`src/rtl/prb_cfg_loader.sv`:
```
// prb_cfg_loader: serialises acceptance-filter parameter sets into the
// parameter registry's byte-strobe protocol.
//
// A host hands over a complete set (11-bit mask, 11-bit code, 2-bit SJW) on a
// valid/ready handshake. One set can wait in a shadow register while another
// is being sent from the active register. Each set is sent as three
// single-cycle param_id strobes carrying one byte each. GAP_CYCLES idle cycles
// follow every strobe. A one-cycle done pulse then ends the load.
//
// Parameters:
//   GAP_CYCLES  idle cycles after each strobe (1..255)
//   CNT_W       width of load_count
//
// Ports:
//   clk         system clock, rising edge
//   reset       synchronous, active-low reset
//   cfg_valid   host offers a parameter set
//   cfg_ready   loader can accept a set (0 while reset is low)
//   cfg_mask    11-bit mask value
//   cfg_code    11-bit code value
//   cfg_sjw     2-bit SJW value
//   param_id    one-cycle strobe to the registry
//   data        registry byte, 8'h00 whenever param_id is low
//   busy        a load is in progress
//   done        one-cycle pulse at the end of each load
//   load_count  completed loads, wraps modulo 2^CNT_W
module prb_cfg_loader #(
  parameter int unsigned GAP_CYCLES = 4,
  parameter int unsigned CNT_W      = 8
) (
  input  logic             clk,
  input  logic             reset,
  input  logic             cfg_valid,
  output logic             cfg_ready,
  input  logic [10:0]      cfg_mask,
  input  logic [10:0]      cfg_code,
  input  logic [1:0]       cfg_sjw,
  output logic             param_id,
  output logic [7:0]       data,
  output logic             busy,
  output logic             done,
  output logic [CNT_W-1:0] load_count
);

  localparam int unsigned MASK_W = 11;
  localparam int unsigned CODE_W = 11;
  localparam int unsigned SJW_W  = 2;
  localparam int unsigned BYTE_W = 8;
  localparam int unsigned GAP_W  = 8;
  localparam int unsigned IDX_W  = 2;

  localparam logic [IDX_W-1:0] LAST_IDX = IDX_W'(2);
  localparam logic [GAP_W-1:0] GAP_LOAD = GAP_W'(GAP_CYCLES);

  typedef enum logic [1:0] {
    IDLE = 2'd0,
    SEND = 2'd1,
    GAP  = 2'd2,
    FIN  = 2'd3
  } state_t;

  state_t              state;
  logic [IDX_W-1:0]    idx;
  logic [GAP_W-1:0]    gap_cnt;

  logic [MASK_W-1:0]   shadow_mask;
  logic [CODE_W-1:0]   shadow_code;
  logic [SJW_W-1:0]    shadow_sjw;
  logic                shadow_full;

  logic [MASK_W-1:0]   act_mask;
  logic [CODE_W-1:0]   act_code;
  logic [SJW_W-1:0]    act_sjw;

  logic                accept;
  logic                take_shadow;

  // Selects one of the three registry bytes of a parameter set.
  function automatic logic [BYTE_W-1:0] pack_byte(
    input logic [MASK_W-1:0] mask,
    input logic [CODE_W-1:0] code,
    input logic [SJW_W-1:0]  sjw,
    input logic [IDX_W-1:0]  sel
  );
    logic [BYTE_W-1:0] b;
    b = '0;
    case (sel)
      2'd0:    b = mask[10:3];
      2'd1:    b = {mask[2:0], code[10:6]};
      default: b = {code[5:0], sjw};
    endcase
    return b;
  endfunction

  // Ready follows the shadow occupancy; reset forces it low combinationally
  // so no handshake can complete while the block is being cleared.
  assign cfg_ready = reset && !shadow_full;
  assign accept    = cfg_valid && cfg_ready;

  // A queued set starts as soon as the loader is between loads. Because
  // cfg_ready is low whenever the shadow is full, an accept can never
  // coincide with this transfer (that cycle is the one-cycle bubble).
  assign take_shadow = shadow_full && ((state == IDLE) || (state == FIN));

  // Loader FSM with registered strobe/data/busy/done outputs. Outputs are
  // set on the edge that enters a state so they line up with that state.
  always_ff @(posedge clk) begin
    if (!reset) begin
      state       <= IDLE;
      idx         <= '0;
      gap_cnt     <= '0;
      shadow_mask <= '0;
      shadow_code <= '0;
      shadow_sjw  <= '0;
      shadow_full <= 1'b0;
      act_mask    <= '0;
      act_code    <= '0;
      act_sjw     <= '0;
      param_id    <= 1'b0;
      data        <= '0;
      busy        <= 1'b0;
      done        <= 1'b0;
      load_count  <= '0;
    end else begin
      // Strobe and done are single-cycle; data is zero outside a strobe.
      param_id <= 1'b0;
      data     <= '0;
      done     <= 1'b0;

      // Host values are captured only here, at the handshake.
      if (accept) begin
        shadow_mask <= cfg_mask;
        shadow_code <= cfg_code;
        shadow_sjw  <= cfg_sjw;
        shadow_full <= 1'b1;
      end

      case (state)
        IDLE: begin
          busy <= 1'b0;
        end

        SEND: begin
          gap_cnt <= GAP_LOAD;
          state   <= GAP;
        end

        GAP: begin
          if (gap_cnt == GAP_W'(1)) begin
            if (idx < LAST_IDX) begin
              idx      <= idx + IDX_W'(1);
              state    <= SEND;
              param_id <= 1'b1;
              data     <= pack_byte(act_mask, act_code, act_sjw,
                                    idx + IDX_W'(1));
            end else begin
              state <= FIN;
              done  <= 1'b1;
            end
          end else begin
            gap_cnt <= gap_cnt - GAP_W'(1);
          end
        end

        FIN: begin
          load_count <= load_count + CNT_W'(1);
          state      <= IDLE;
          busy       <= 1'b0;
        end

        default: begin
          state <= IDLE;
          busy  <= 1'b0;
        end
      endcase

      // Shadow-to-active transfer from IDLE or FIN; issues byte0 directly
      // so the first strobe lands in the cycle after the transfer.
      if (take_shadow) begin
        act_mask    <= shadow_mask;
        act_code    <= shadow_code;
        act_sjw     <= shadow_sjw;
        shadow_full <= 1'b0;
        idx         <= '0;
        state       <= SEND;
        busy        <= 1'b1;
        param_id    <= 1'b1;
        data        <= pack_byte(shadow_mask, shadow_code, shadow_sjw,
                                 IDX_W'(0));
      end
    end
  end

endmodule
```
`config.mk`:
```
export PLATFORM = asap7
export DESIGN_NAME = prb_cfg_loader
export DESIGN_NICKNAME = d
export VERILOG_FILES = /design/src/rtl/prb_cfg_loader.sv
export SDC_FILE = /design/constraint.sdc
export NUM_CORES = 1
export LEC_CHECK = 0
export ABC_CLOCK_PERIOD_IN_PS = 580
export BUFFER_PORTS_ARGS = -buffer_cell BUFx4_ASAP7_75t_R
export CAP_MARGIN = 40
export CELL_PAD_IN_SITES_DETAIL_PLACEMENT = 1
export CELL_PAD_IN_SITES_GLOBAL_PLACEMENT = 2
export CORE_AREA = 1 1 12.3 12.5
export CORNER = WC
export CTS_CLUSTER_DIAMETER = 8
export DETAILED_ROUTE_END_ITERATION = 16
export DIE_AREA = 0 0 13.3 13.5
export PLACE_DENSITY = 0.94
export SLEW_MARGIN = 20
export SYNTH_ARGS = -nofsm -noshare
export SYNTH_HDL_FRONTEND = slang
export SYNTH_SLANG_ARGS = --single-unit
```
`constraint.sdc`:
```
# times in ps, capacitances in fF
create_clock -name clk -period 580 [get_ports clk]
set_input_delay 58 -clock clk [delete_from_list [all_inputs] [get_ports clk]]
set_output_delay 58 -clock clk [all_outputs]
set_load 1 [all_outputs]
```
==> out/results.tsv, run 1 <==
stage	metric	value	unit
routing	wl_per_cell	1.664	µm
floorplanning	io_pins	47	
placement	io_buffers	46	
yosys	synth.most_common_cell	DFFHQNx1	
outcome	status	finished clean	
cells_and_area	multi_input_area	21.02	µm²
global_route	use_m2	15.32	%
timing	hold_viol_final	0	
global_route	grt_usage	6.195	%
cts	cts_tree	done	
timing	period_needed	437.4	ps
cts	cts_root_buffer	BUFx4	
critical_path	endpoint_kind	flop	
critical_path	required	653	ps
timing	skew	6.637	ps
cts	cts_made_buffers	9	
critical_path	critPathKind	flop to flop	
critical_path	rr_worst_depth	4	
yosys	ys_types	32	
yosys	yosys-top-cells-area	DFFHQNx1 (47%), AO21x1 (9.3%), AND3x1 (6.2%)	
timing	rsz0062_at_grt	no	
routing	dr_total_vias	3243	
global_route	grt_pass1_wl	1441	µm
timing	finalCritPeriodShare	75.42	%
cts	htree_levels	3	
routing	routed_via_density	6.119	
routing	antenna_left	0	
yosys	synthCells	385	
global_route	use_m3	11.01	%
cts	path_clk_slew	37	ps
timing	fmax	2286	MHz
cts	clkSinkCount	80	
critical_path	cp.arrival	511	ps
yosys	ys_async_sr_fraction	0	%
critical_path	critPathMaxFanout	9	
cts	postCtsSetupRepairBufs	0	
yosys	ys_seq_area_share	47.03	%
timing	final.setup.tns	0	ps
cts	clockBufferDepth	2	
cts	cts.repair.resized	0	
power	ir_drop	2304	µV
floorplanning	die_y	13.50	µm
yosys	yosysTopAreaCell	DFFHQNx1	
power	swShare	24.37	%
cells_and_area	drive_gt1_share	31.61	%
cts	clk_latency	93	ps
floorplanning	start_util	38.94	%
yosys	synthDominantCellAreaShare	47.03	%
global_route	grt-busiest-layer	M2	
cells_and_area	fin_area	58.70	µm²
placement	globalplace.congestion	0.5434	
cells_and_area	seq_area	23.34	µm²
job	maxCapViolCount	0	
floorplanning	fp.dieW	13.30	µm
routing	drt_iter0_drc	53	
routing	drc	0	
yosys	syn_nets	412	
worst_hold_path	hp-class	primary input to flop	
global_route	overflow	0	
power	p_sw	0.06669	mW
power	p_seq_share	52.6	%
critical_path	startpoint_type	flop	
cells_and_area	syn_to_final_growth	18.34	%
cts	postCtsHoldBufs	0	
worst_hold_path	whs_path_depth	2	
timing	slew_headroom	35.96	%
power	combPwrFrac	13.8	%
routing	routed_wl	882	µm
yosys	synth_area	49.60	µm²
yosys	avgSynthCellArea	0.1288	µm²
yosys	synth_commonest_cells	DFFHQNx1 (80), INVx1 (70), AO21x1 (53), AND3x1 (35), BUFx2 (20)	
floorplanning	dieArea	179.6	µm²
yosys	ys.flop_type	DFFHQNx1	
cells_and_area	nNetsFinal	468	
timing	drv_slew	0	
global_route	grt_max_degree	47	
timing	setup_viol	0	
routing	first_pass_iters	4	
placement	place_area	54.95	µm²
yosys	yosysWarnings	1	
placement	hpwl	628.2	µm
yosys	synth.ff_latch_count	80	
cells_and_area	n_antenna_cell	0	
global_route	grt_pass1_vias	3089	
cells_and_area	fillers	841	
floorplanning	coreArea	127.4	µm²
power	p_int	0.2062	mW
power	clockPowerShare	33.6	%
global_route	grt_util_m4	2.184	%
floorplanning	floorplan.rows	42	
power	leakage	787.6	nW
power	pwr_density_cell	4662	nW/µm²
critical_path	r2r_slack	143	ps
timing	tightest_slew	204.9	ps
## per-layer routing
metal	part of all wire [%]	vias up	wire, µm
M7	0	-	0
M6	0	0	0
M5	2.6	0	23
M4	6.1	23	54
M3	45	103	394
M2	46	1735	409
M1	-	1382	-
## registers in the layout, summed over array words and instances, names as in the netlist
| signal | flops |
|---|---|
| shadow_mask | 11 |
| shadow_code | 11 |
| state | 2 |
| done | 1 |
| gap_cnt | 8 |
| act_mask | 11 |
| shadow_full | 1 |
| busy | 1 |
| shadow_sjw | 2 |
| load_count | 8 |
| act_sjw | 2 |
| data | 8 |
| idx | 2 |
| act_code | 11 |
| param_id | 1 |
## power by group through the flow
stage          clock, mW  combinational, mW  sequential, mW
2_1_floorplan          0             0.0304           0.148
3_3_place_gp           0             0.0347           0.149
5_1_grt           0.0972             0.0398           0.144
3_5_place_dp           0             0.0355           0.149
6_report          0.0920             0.0377           0.144
4_1_cts           0.0935             0.0357           0.144
## worst paths after layout
| kind | start | endpoint |
|---|---|---|
| worst max register to register | gap_cnt[2] | data[0] |
| worst min register to register | shadow_code[0] | act_code[0] |
| worst min-delay path | cfg_mask[8] | shadow_mask[8] |
| worst max-delay path | gap_cnt[2] | data[0] |
## critical path: stages (launching register included)
cell	delay [ps]
DFFHQNx1	111
AND4x1	73
AND4x1	95
AND4x2	92
AO22x2	45
## through the flow
step / worst slack, ps / util [%] / hold slack [ps] / total power [mW] / std cells
CTS: 145.4 / 44.73 / 1.990 / 0.2731 / 508
global placement: 145.0 / 42.96 / 77.87 / 0.1838 / 490
floorplan: 200.6 / - / 70.72 / 0.1781 / 385
finish: 142.6 / 46.09 / 5.954 / 0.2736 / 530
detailed placement: 143.4 / 43.14 / 78.19 / 0.1847 / 492
global route: 129.0 / 46.09 / 0.2799 / 0.2814 / 530
## area by class of cell
cell class	count	area share (%)
sequential	80	39.77
multi-input combinational	208	35.82
timing repair buffer	72	11.57
inverter	70	5.216
tap	84	4.173
clock buffer	14	3.105
clock inverter	2	0.3477
## placed cells by master, fill, tap and decap left out
cell	count
NAND2x1	18
OA21x2	6
XNOR2x1	1
AND5x1	2
AND4x2	1
AO21x1	53
OR5x2	1
DFFHQNx1	79
BUFx2	24
AND2x4	1
OAI21x1	4
OA31x2	1
OR5x1	2
AOI21x1	1
OR4x1	1
AND3x1	35
DFFHQNx2	1
AND2x2	9
OR4x2	1
AND4x1	7
NOR2x1	15
OAI22x1	10
BUFx4	55
INVx1	70
NOR3x1	1
BUFx6f	1
BUFx10	1
INVx5	2
AO32x1	1
OR2x2	5
OA211x2	12
AO22x2	10
BUFx4f	4
XOR2x2	1
XNOR2x2	4
OR3x1	5
BUFx24	1
## cells by family (layout without fill, tap and decap cells)
family	after synthesis	after routing	share of synthesized area, %
and+or+nand+nor	104	104	19.28
AOI/OAI and AO/OA	98	98	21.13
buffers and inverters	97	158	10.58
DFF	80	80	47.03
xor gates and xnor gates	6	6	1.969
Power figures use the tool's default switching activity.
==> run 2: changes to the inputs <==
==> config.mk (replaced) <==
export PLATFORM = asap7
export DESIGN_NAME = prb_cfg_loader
export DESIGN_NICKNAME = d
export VERILOG_FILES = /design/src/rtl/prb_cfg_loader.sv
export SDC_FILE = /design/constraint.sdc
export NUM_CORES = 1
export LEC_CHECK = 0
export ABC_CLOCK_PERIOD_IN_PS = 415
export BUFFER_PORTS_ARGS = -buffer_cell BUFx4_ASAP7_75t_R
export CAP_MARGIN = 40
export CELL_PAD_IN_SITES_DETAIL_PLACEMENT = 1
export CELL_PAD_IN_SITES_GLOBAL_PLACEMENT = 2
export CORE_AREA = 1 1 12.6 12.8
export CORNER = WC
export CTS_CLUSTER_DIAMETER = 8
export DETAILED_ROUTE_END_ITERATION = 16
export DIE_AREA = 0 0 13.6 13.8
export PLACE_DENSITY = 0.9
export SLEW_MARGIN = 20
export SYNTH_ARGS = -nofsm -noshare
export SYNTH_HDL_FRONTEND = slang
export SYNTH_SLANG_ARGS = --single-unit
==> constraint.sdc (replaced) <==
# times in ps, capacitances in fF
create_clock -name clk -period 415 [get_ports clk]
set_input_delay 41.5 -clock clk [delete_from_list [all_inputs] [get_ports clk]]
set_output_delay 41.5 -clock clk [all_outputs]
set_load 1 [all_outputs]
==> out/results.tsv, run 2 (synthesis results as in run 1) <==
stage	metric	value	unit	change
outcome	status	finished clean		
worst_hold_path	hold_path_end	shadow_code[2]		
critical_path	path_delay_family	flip-flops		
routing	route.m3.wl	423	µm	+7.4%
floorplanning	io_pins	47		unchanged
critical_path	rr_worst_depth	4		unchanged
timing	skew	6.241	ps	-0.3960 ps
timing	rsz0062_at_grt	no		
cts	cts_made_buffers	9		unchanged
critical_path	rr_startpoint	state[0]		
power	ir_drop	2140	µV	-7.1%
critical_path	cp.depth	4		unchanged
routing	drt_iter0_drc	94		+77%
cells_and_area	drive_gt1_share	33.84	%	+2.2 points
cts	path_clk_slew	40	ps	+2 ps
routing	drc	0		unchanged
routing	dr_wl_m4	61	µm	+13%
floorplanning	dieArea	187.7	µm²	+4.5%
routing	wl_m2	416	µm	+1.7%
routing	antenna_left	0		unchanged
floorplanning	floorplan.rows	43		+2.4%
cells_and_area	syn_to_final_growth	20.28	%	
worst_hold_path	whs_path_depth	3		+1
global_route	grt_pass1_wl	1542	µm	+7.0%
power	pwr_density_cell	6337	nW/µm²	+36%
floorplanning	die_y	13.80	µm	+2.2%
timing	period_needed	395.7	ps	-41.78 ps
cts	cts_tree	done		
global_route	grt_pass1_vias	3250		+5.2%
floorplanning	coreArea	134.2	µm²	+5.3%
timing	finalCritPeriodShare	95.34	%	+20 points
placement	globalplace.congestion	0.5616		+3.3%
worst_hold_path	min_from	cfg_code[2]		
floorplanning	start_util	36.97	%	-2.0 points
cts	htree_levels	3		unchanged
routing	routed_via_density	6.119		about the same
timing	final.setup.tns	0	ps	unchanged
routing	wl_per_cell	1.711	µm	+2.8%
cts	clk_latency	93	ps	about the same
power	total_power	0.3781	mW	+38%
global_route	overflow	0		unchanged
cells_and_area	n_antenna_cell	0		unchanged
timing	hold_viol_final	0		unchanged
timing	drv_slew	0		unchanged
placement	io_buffers	46		unchanged
critical_path	timing.rr.end	act_mask[9]		
cts	cts_root_buffer	BUFx4		
cells_and_area	fin_area	59.66	µm²	+1.6%
cts	clockBufferDepth	2		unchanged
timing	setup_viol	0		unchanged
cts	cts.repair.resized	0		unchanged
critical_path	cp.arrival	467	ps	-43 ps
critical_path	critPathMaxFanout	12		+3
cells_and_area	multi_input_area	21.02	µm²	unchanged
placement	hpwl	683.4	µm	+8.8%
critical_path	endpoint_kind	flop		
global_route	grt_usage	6.400	%	+0.20 points
power	leakage	803.3	nW	+2.0%
timing	fmax	2527	MHz	+11%
cells_and_area	final_cell_mix	DFFHQNx1 (79), INVx1 (70), BUFx4 (55)		
routing	dr_total_vias	3347		+3.2%
job	maxCapViolCount	0		unchanged
timing	tightest_slew	131.8	ps	-73.09 ps
critical_path	critPathKind	flop to flop		
critical_path	max_stage_delay	113	ps	+2 ps
routing	routed_wl	936	µm	+6.1%
critical_path	r2r_slack	19	ps	-123 ps
placement	place_area	55.96	µm²	+1.8%
critical_path	cp_slowest_cell	DFFHQNx1		
cells_and_area	nNetsFinal	483		+3.2%
critical_path	crit_chain	XOR2x2 > OR3x1 > INVx1 > AO22x2		
routing	first_pass_iters	4		unchanged
global_route	grt_max_degree	31		-34%
cts	postCtsSetupRepairBufs	0		unchanged
timing	hold_ws	13.14	ps	+7.189 ps
cts	clkSinkCount	80		unchanged
critical_path	required	487	ps	-167 ps
cells_and_area	fillers	866		+3.0%
critical_path	worst-path-buf-inv	1		+1
worst_hold_path	hp-class	primary input to flop		
cells_and_area	final_common_cell	DFFHQNx1		
floorplanning	fp.dieW	13.60	µm	+2.3%
critical_path	startpoint_type	flop		
cells_and_area	seq_area	23.34	µm²	unchanged
timing	slew_headroom	58.80	%	+23 points
run 2: cell types whose count changed in the layout (fill, tap and decap cells not counted):
| cell | before | now |
|---|---|---|
| INVx6 | 0 | 2 |
| BUFx2 | 24 | 37 |
| BUFx5 | 0 | 1 |
| INVx3 | 0 | 3 |
| INVx5 | 2 | 0 |
| BUFx3 | 0 | 3 |
| BUFx4f | 4 | 0 |
| BUFx10 | 1 | 0 |
run 2: worst max path at each step:
stage / endpoint / slack, ps / from
after floorplan: data[0] / 36 / gap_cnt[2]
after global placement: data[0] / 33 / state[0]
after detailed placement: data[0] / 23 / state[0]
after CTS: act_mask[9] / 22 / state[0]
after global routing: data[0] / 4 / state[0]
final: act_mask[9] / 19 / state[0]
run 2: power breakdown:
part	internal [mW]	switching (mW)
clock network	0.0566	0.0654
registers	0.193	0.00643
logic	0.0298	0.0261
total	0.279	0.0979
run 2: worst register-to-register path, stage by stage (launching register included):
cell and delay (ps):
DFFHQNx1 113, XOR2x2 72, OR3x1 58, INVx1 69, AO22x2 64
run 2: timing repair:
action / CTS / global route
endpoints found under the hold margin: 25 / 0
hold buffers: 25 / 0
setup endpoints to repair: 0 / 0
run 2: per-stage QoR:
stage          util [%]  worst slack [ps]  instances
5_1_grt           44.47             4.033        547
3_5_place_dp      41.71             23.48        506
6_report          44.47             19.33        547
2_1_floorplan         -             35.58        385
4_1_cts           44.47             21.75        547
3_3_place_gp      41.71             33.08        506
run 2: area by class of cell:
type	count	share of cell area (%)
Inverter	70	5.132
Timing Repair Buffer	87	13.15
Clock inverter	5	0.7576
Tap cell	86	4.203
Sequential cell	80	39.13
Multi-Input combinational cell	208	35.24
Clock buffer	11	2.395
run 2: layer usage:
layer / share of wire (%) / GRT usage (%)
M4: 6.5 / 2.114
M6: 0 / 0
M7: 0 / 0
M3: 45 / 11.80
M5: 3.6 / 2.348
M2: 44 / 15.28
==> run 3: changes to the inputs <==
--- a/config.mk
+++ b/config.mk
@@ -10,12 +10,12 @@
 export CAP_MARGIN = 40
 export CELL_PAD_IN_SITES_DETAIL_PLACEMENT = 1
 export CELL_PAD_IN_SITES_GLOBAL_PLACEMENT = 2
-export CORE_AREA = 1 1 12.6 12.8
+export CORE_AREA = 1 1 15.2 15.4
 export CORNER = WC
 export CTS_CLUSTER_DIAMETER = 8
 export DETAILED_ROUTE_END_ITERATION = 16
-export DIE_AREA = 0 0 13.6 13.8
-export PLACE_DENSITY = 0.9
+export DIE_AREA = 0 0 16.2 16.4
+export PLACE_DENSITY = 0.69
 export SLEW_MARGIN = 20
 export SYNTH_ARGS = -nofsm -noshare
 export SYNTH_HDL_FRONTEND = slang
==> out/results.tsv, run 3 (synthesis results as in run 1) <==
stage	metric	value	unit	change
outcome	status	finished clean		
critical_path	rr_startpoint	state[0]		
global_route	grt_max_degree	32		+3.2%
timing	hold_viol_final	0		unchanged
critical_path	critPathMaxFanout	6		-6
timing	skew	6.208	ps	-0.03293 ps
power	leakage	793.6	nW	-1.2%
floorplanning	die_y	16.40	µm	+19%
cts	path_clk_slew	37	ps	-3 ps
critical_path	required	490	ps	+3 ps
placement	io_buffers	46		unchanged
floorplanning	io_pins	47		unchanged
routing	first_pass_iters	3		-1
cts	clk_latency	94	ps	about the same
timing	slew_headroom	56.23	%	-2.6 points
routing	dr_wl_m4	47	µm	-23%
worst_hold_path	hold_path_end	shadow_mask[4]		
timing	fmax	2634	MHz	+4.2%
power	p_int	0.2692	mW	-3.6%
routing	route.m3.wl	466	µm	+10%
cts	htree_levels	3		unchanged
floorplanning	start_util	24.50	%	-12 points
timing	tightest_slew	140.1	ps	+8.213 ps
critical_path	max_stage_delay	108	ps	-5 ps
cells_and_area	drive_gt1_share	34.13	%	+0.29 points
cells_and_area	seq_area	23.34	µm²	unchanged
power	ir_drop	1286	µV	-40%
global_route	grt_pass1_wl	1636	µm	+6.1%
critical_path	cp_slowest_cell	OR5x2		
placement	hpwl	749.4	µm	+9.7%
power	p_sw	0.09272	mW	-5.3%
routing	wl_per_cell	1.766	µm	+3.2%
critical_path	path_delay_family	simple AND/OR/NAND/NOR gates		
cts	clockBufferDepth	2		unchanged
worst_hold_path	min_from	cfg_mask[4]		
critical_path	timing.rr.end	load_count[7]		
critical_path	worst-path-buf-inv	0		-1
timing	finalCritPeriodShare	91.50	%	-3.8 points
timing	rsz0062_at_grt	no		
critical_path	cp.arrival	455	ps	-13 ps
cells_and_area	n_antenna_cell	0		unchanged
cells_and_area	nNetsFinal	485		+0.41%
cells_and_area	final_cell_mix	DFFHQNx1 (79), INVx1 (70), BUFx4 (55)		
cells_and_area	multi_input_area	21.02	µm²	unchanged
cts	clkSinkCount	80		unchanged
power	pwr_density_cell	6042	nW/µm²	-4.7%
routing	routed_wl	1005	µm	+7.4%
routing	wl_m2	447	µm	+7.5%
worst_hold_path	hp-class	primary input to flop		
critical_path	critPathKind	flop to flop		
routing	drt_iter0_drc	75		-20%
power	clockPowerShare	29.2	%	-3.1 points
placement	globalplace.congestion	0.5208		-7.3%
critical_path	rr_worst_depth	4		unchanged
cts	cts_root_buffer	BUFx4		
cts	cts_made_buffers	9		unchanged
floorplanning	coreArea	202.5	µm²	+51%
floorplanning	fp.dieW	16.20	µm	+19%
timing	period_needed	379.7	ps	-15.96 ps
critical_path	crit_chain	OR5x2 > OR5x1 > XNOR2x1 > AND2x4		
global_route	grt_usage	4.870	%	-1.5 points
global_route	grt_pass1_vias	3422		+5.3%
placement	dpl_worst_slack	37.83	ps	+14.35 ps
routing	antenna_left	0		unchanged
routing	drc	0		unchanged
timing	layout_setup_ws	35.29	ps	+15.96 ps
power	combPwrFrac	15.7	%	+0.8 points
critical_path	r2r_slack	35	ps	+16 ps
power	swShare	25.56	%	-0.34 points
power	p_seq_share	55.1	%	+2.3 points
timing	drv_slew	0		unchanged
routing	topRoutingLayerUsed	M5		
timing	setup_viol	0		unchanged
floorplanning	floorplan.rows	53		+23%
floorplanning	dieArea	265.7	µm²	+42%
cts	cts_tree	done		
critical_path	crit_path_start	state[0]		
global_route	overflow	0		unchanged
cells_and_area	syn_to_final_growth	21.05	%	
worst_hold_path	whs_path_depth	3		unchanged
critical_path	endpoint_kind	flop		
cells_and_area	final_common_cell	DFFHQNx1		
cells_and_area	fillers	1100		+27%
job	maxCapViolCount	0		unchanged
routing	routed_via_density	5.851		-4.4%
critical_path	startpoint_type	flop		
timing	final.setup.tns	0	ps	unchanged
routing	dr_total_vias	3329		-0.54%
run 3: what timing repair did:
| item | in CTS | in global routing |
|---|---|---|
| hold buffers | 26 | 0 |
| gates resized for setup | 0 | 0 |
| hold endpoints to repair | 31 | 0 |
| setup buffers | 0 | 0 |
run 3: tightest hold or removal path, cell delays in order:
cell	delay, ps
BUFx2	23
BUFx4	37
AO21x1	31
run 3: how the worst max path moves through the flow:
| stage | end | slack [ps] | depth (start not counted) |
|---|---|---|---|
| 3_3_place_gp | gap_cnt[4] | 38 | 5 |
| 3_5_place_dp | load_count[7] | 38 | 4 |
| 2_1_floorplan | data[0] | 36 | 5 |
| 5_1_grt | act_mask[3] | 26 | 4 |
| 6_report | load_count[7] | 35 | 4 |
| 4_1_cts | load_count[7] | 34 | 4 |
run 3: layout make-up:
cell class	instances	area share [%]
sequential	80	38.88
multi-input combinational	208	35.02
timing repair buffer	89	13.26
tap	106	5.148
inverter	70	5.100
clock buffer	14	2.356
clock inverter	2	0.2428
run 3: power by group through the flow:
stage	combinational [mW]	clock (mW)	sequential, mW
after floorplan	0.0424	0	0.206
after global placement	0.0538	0	0.207
after detailed placement	0.0541	0	0.207
after CTS	0.0577	0.108	0.200
after global routing	0.0604	0.114	0.200
final	0.0570	0.106	0.200
run 3: per-stage QoR:
stage	hold slack (ps)	area [µm²]	power [mW]	utilization (%)	instances
after detailed placement	77.97	56.59	0.2612	27.95	527
after global placement	78.18	56.59	0.2609	27.95	527
final	14.06	60.04	0.3627	29.66	569
after CTS	9.553	60.04	0.3660	29.66	569
after global routing	5.377	60.04	0.3741	29.66	569
after floorplan	54.22	49.60	0.2487	-	385
run 3: metal layers:
layer  track usage, %  vias to the layer above
M2              10.82                     1778
M5              2.451                        0
M7                  0                        -
M4              1.285                       41
M3              9.342                       96
M6                  0                        0
M1                  -                     1414
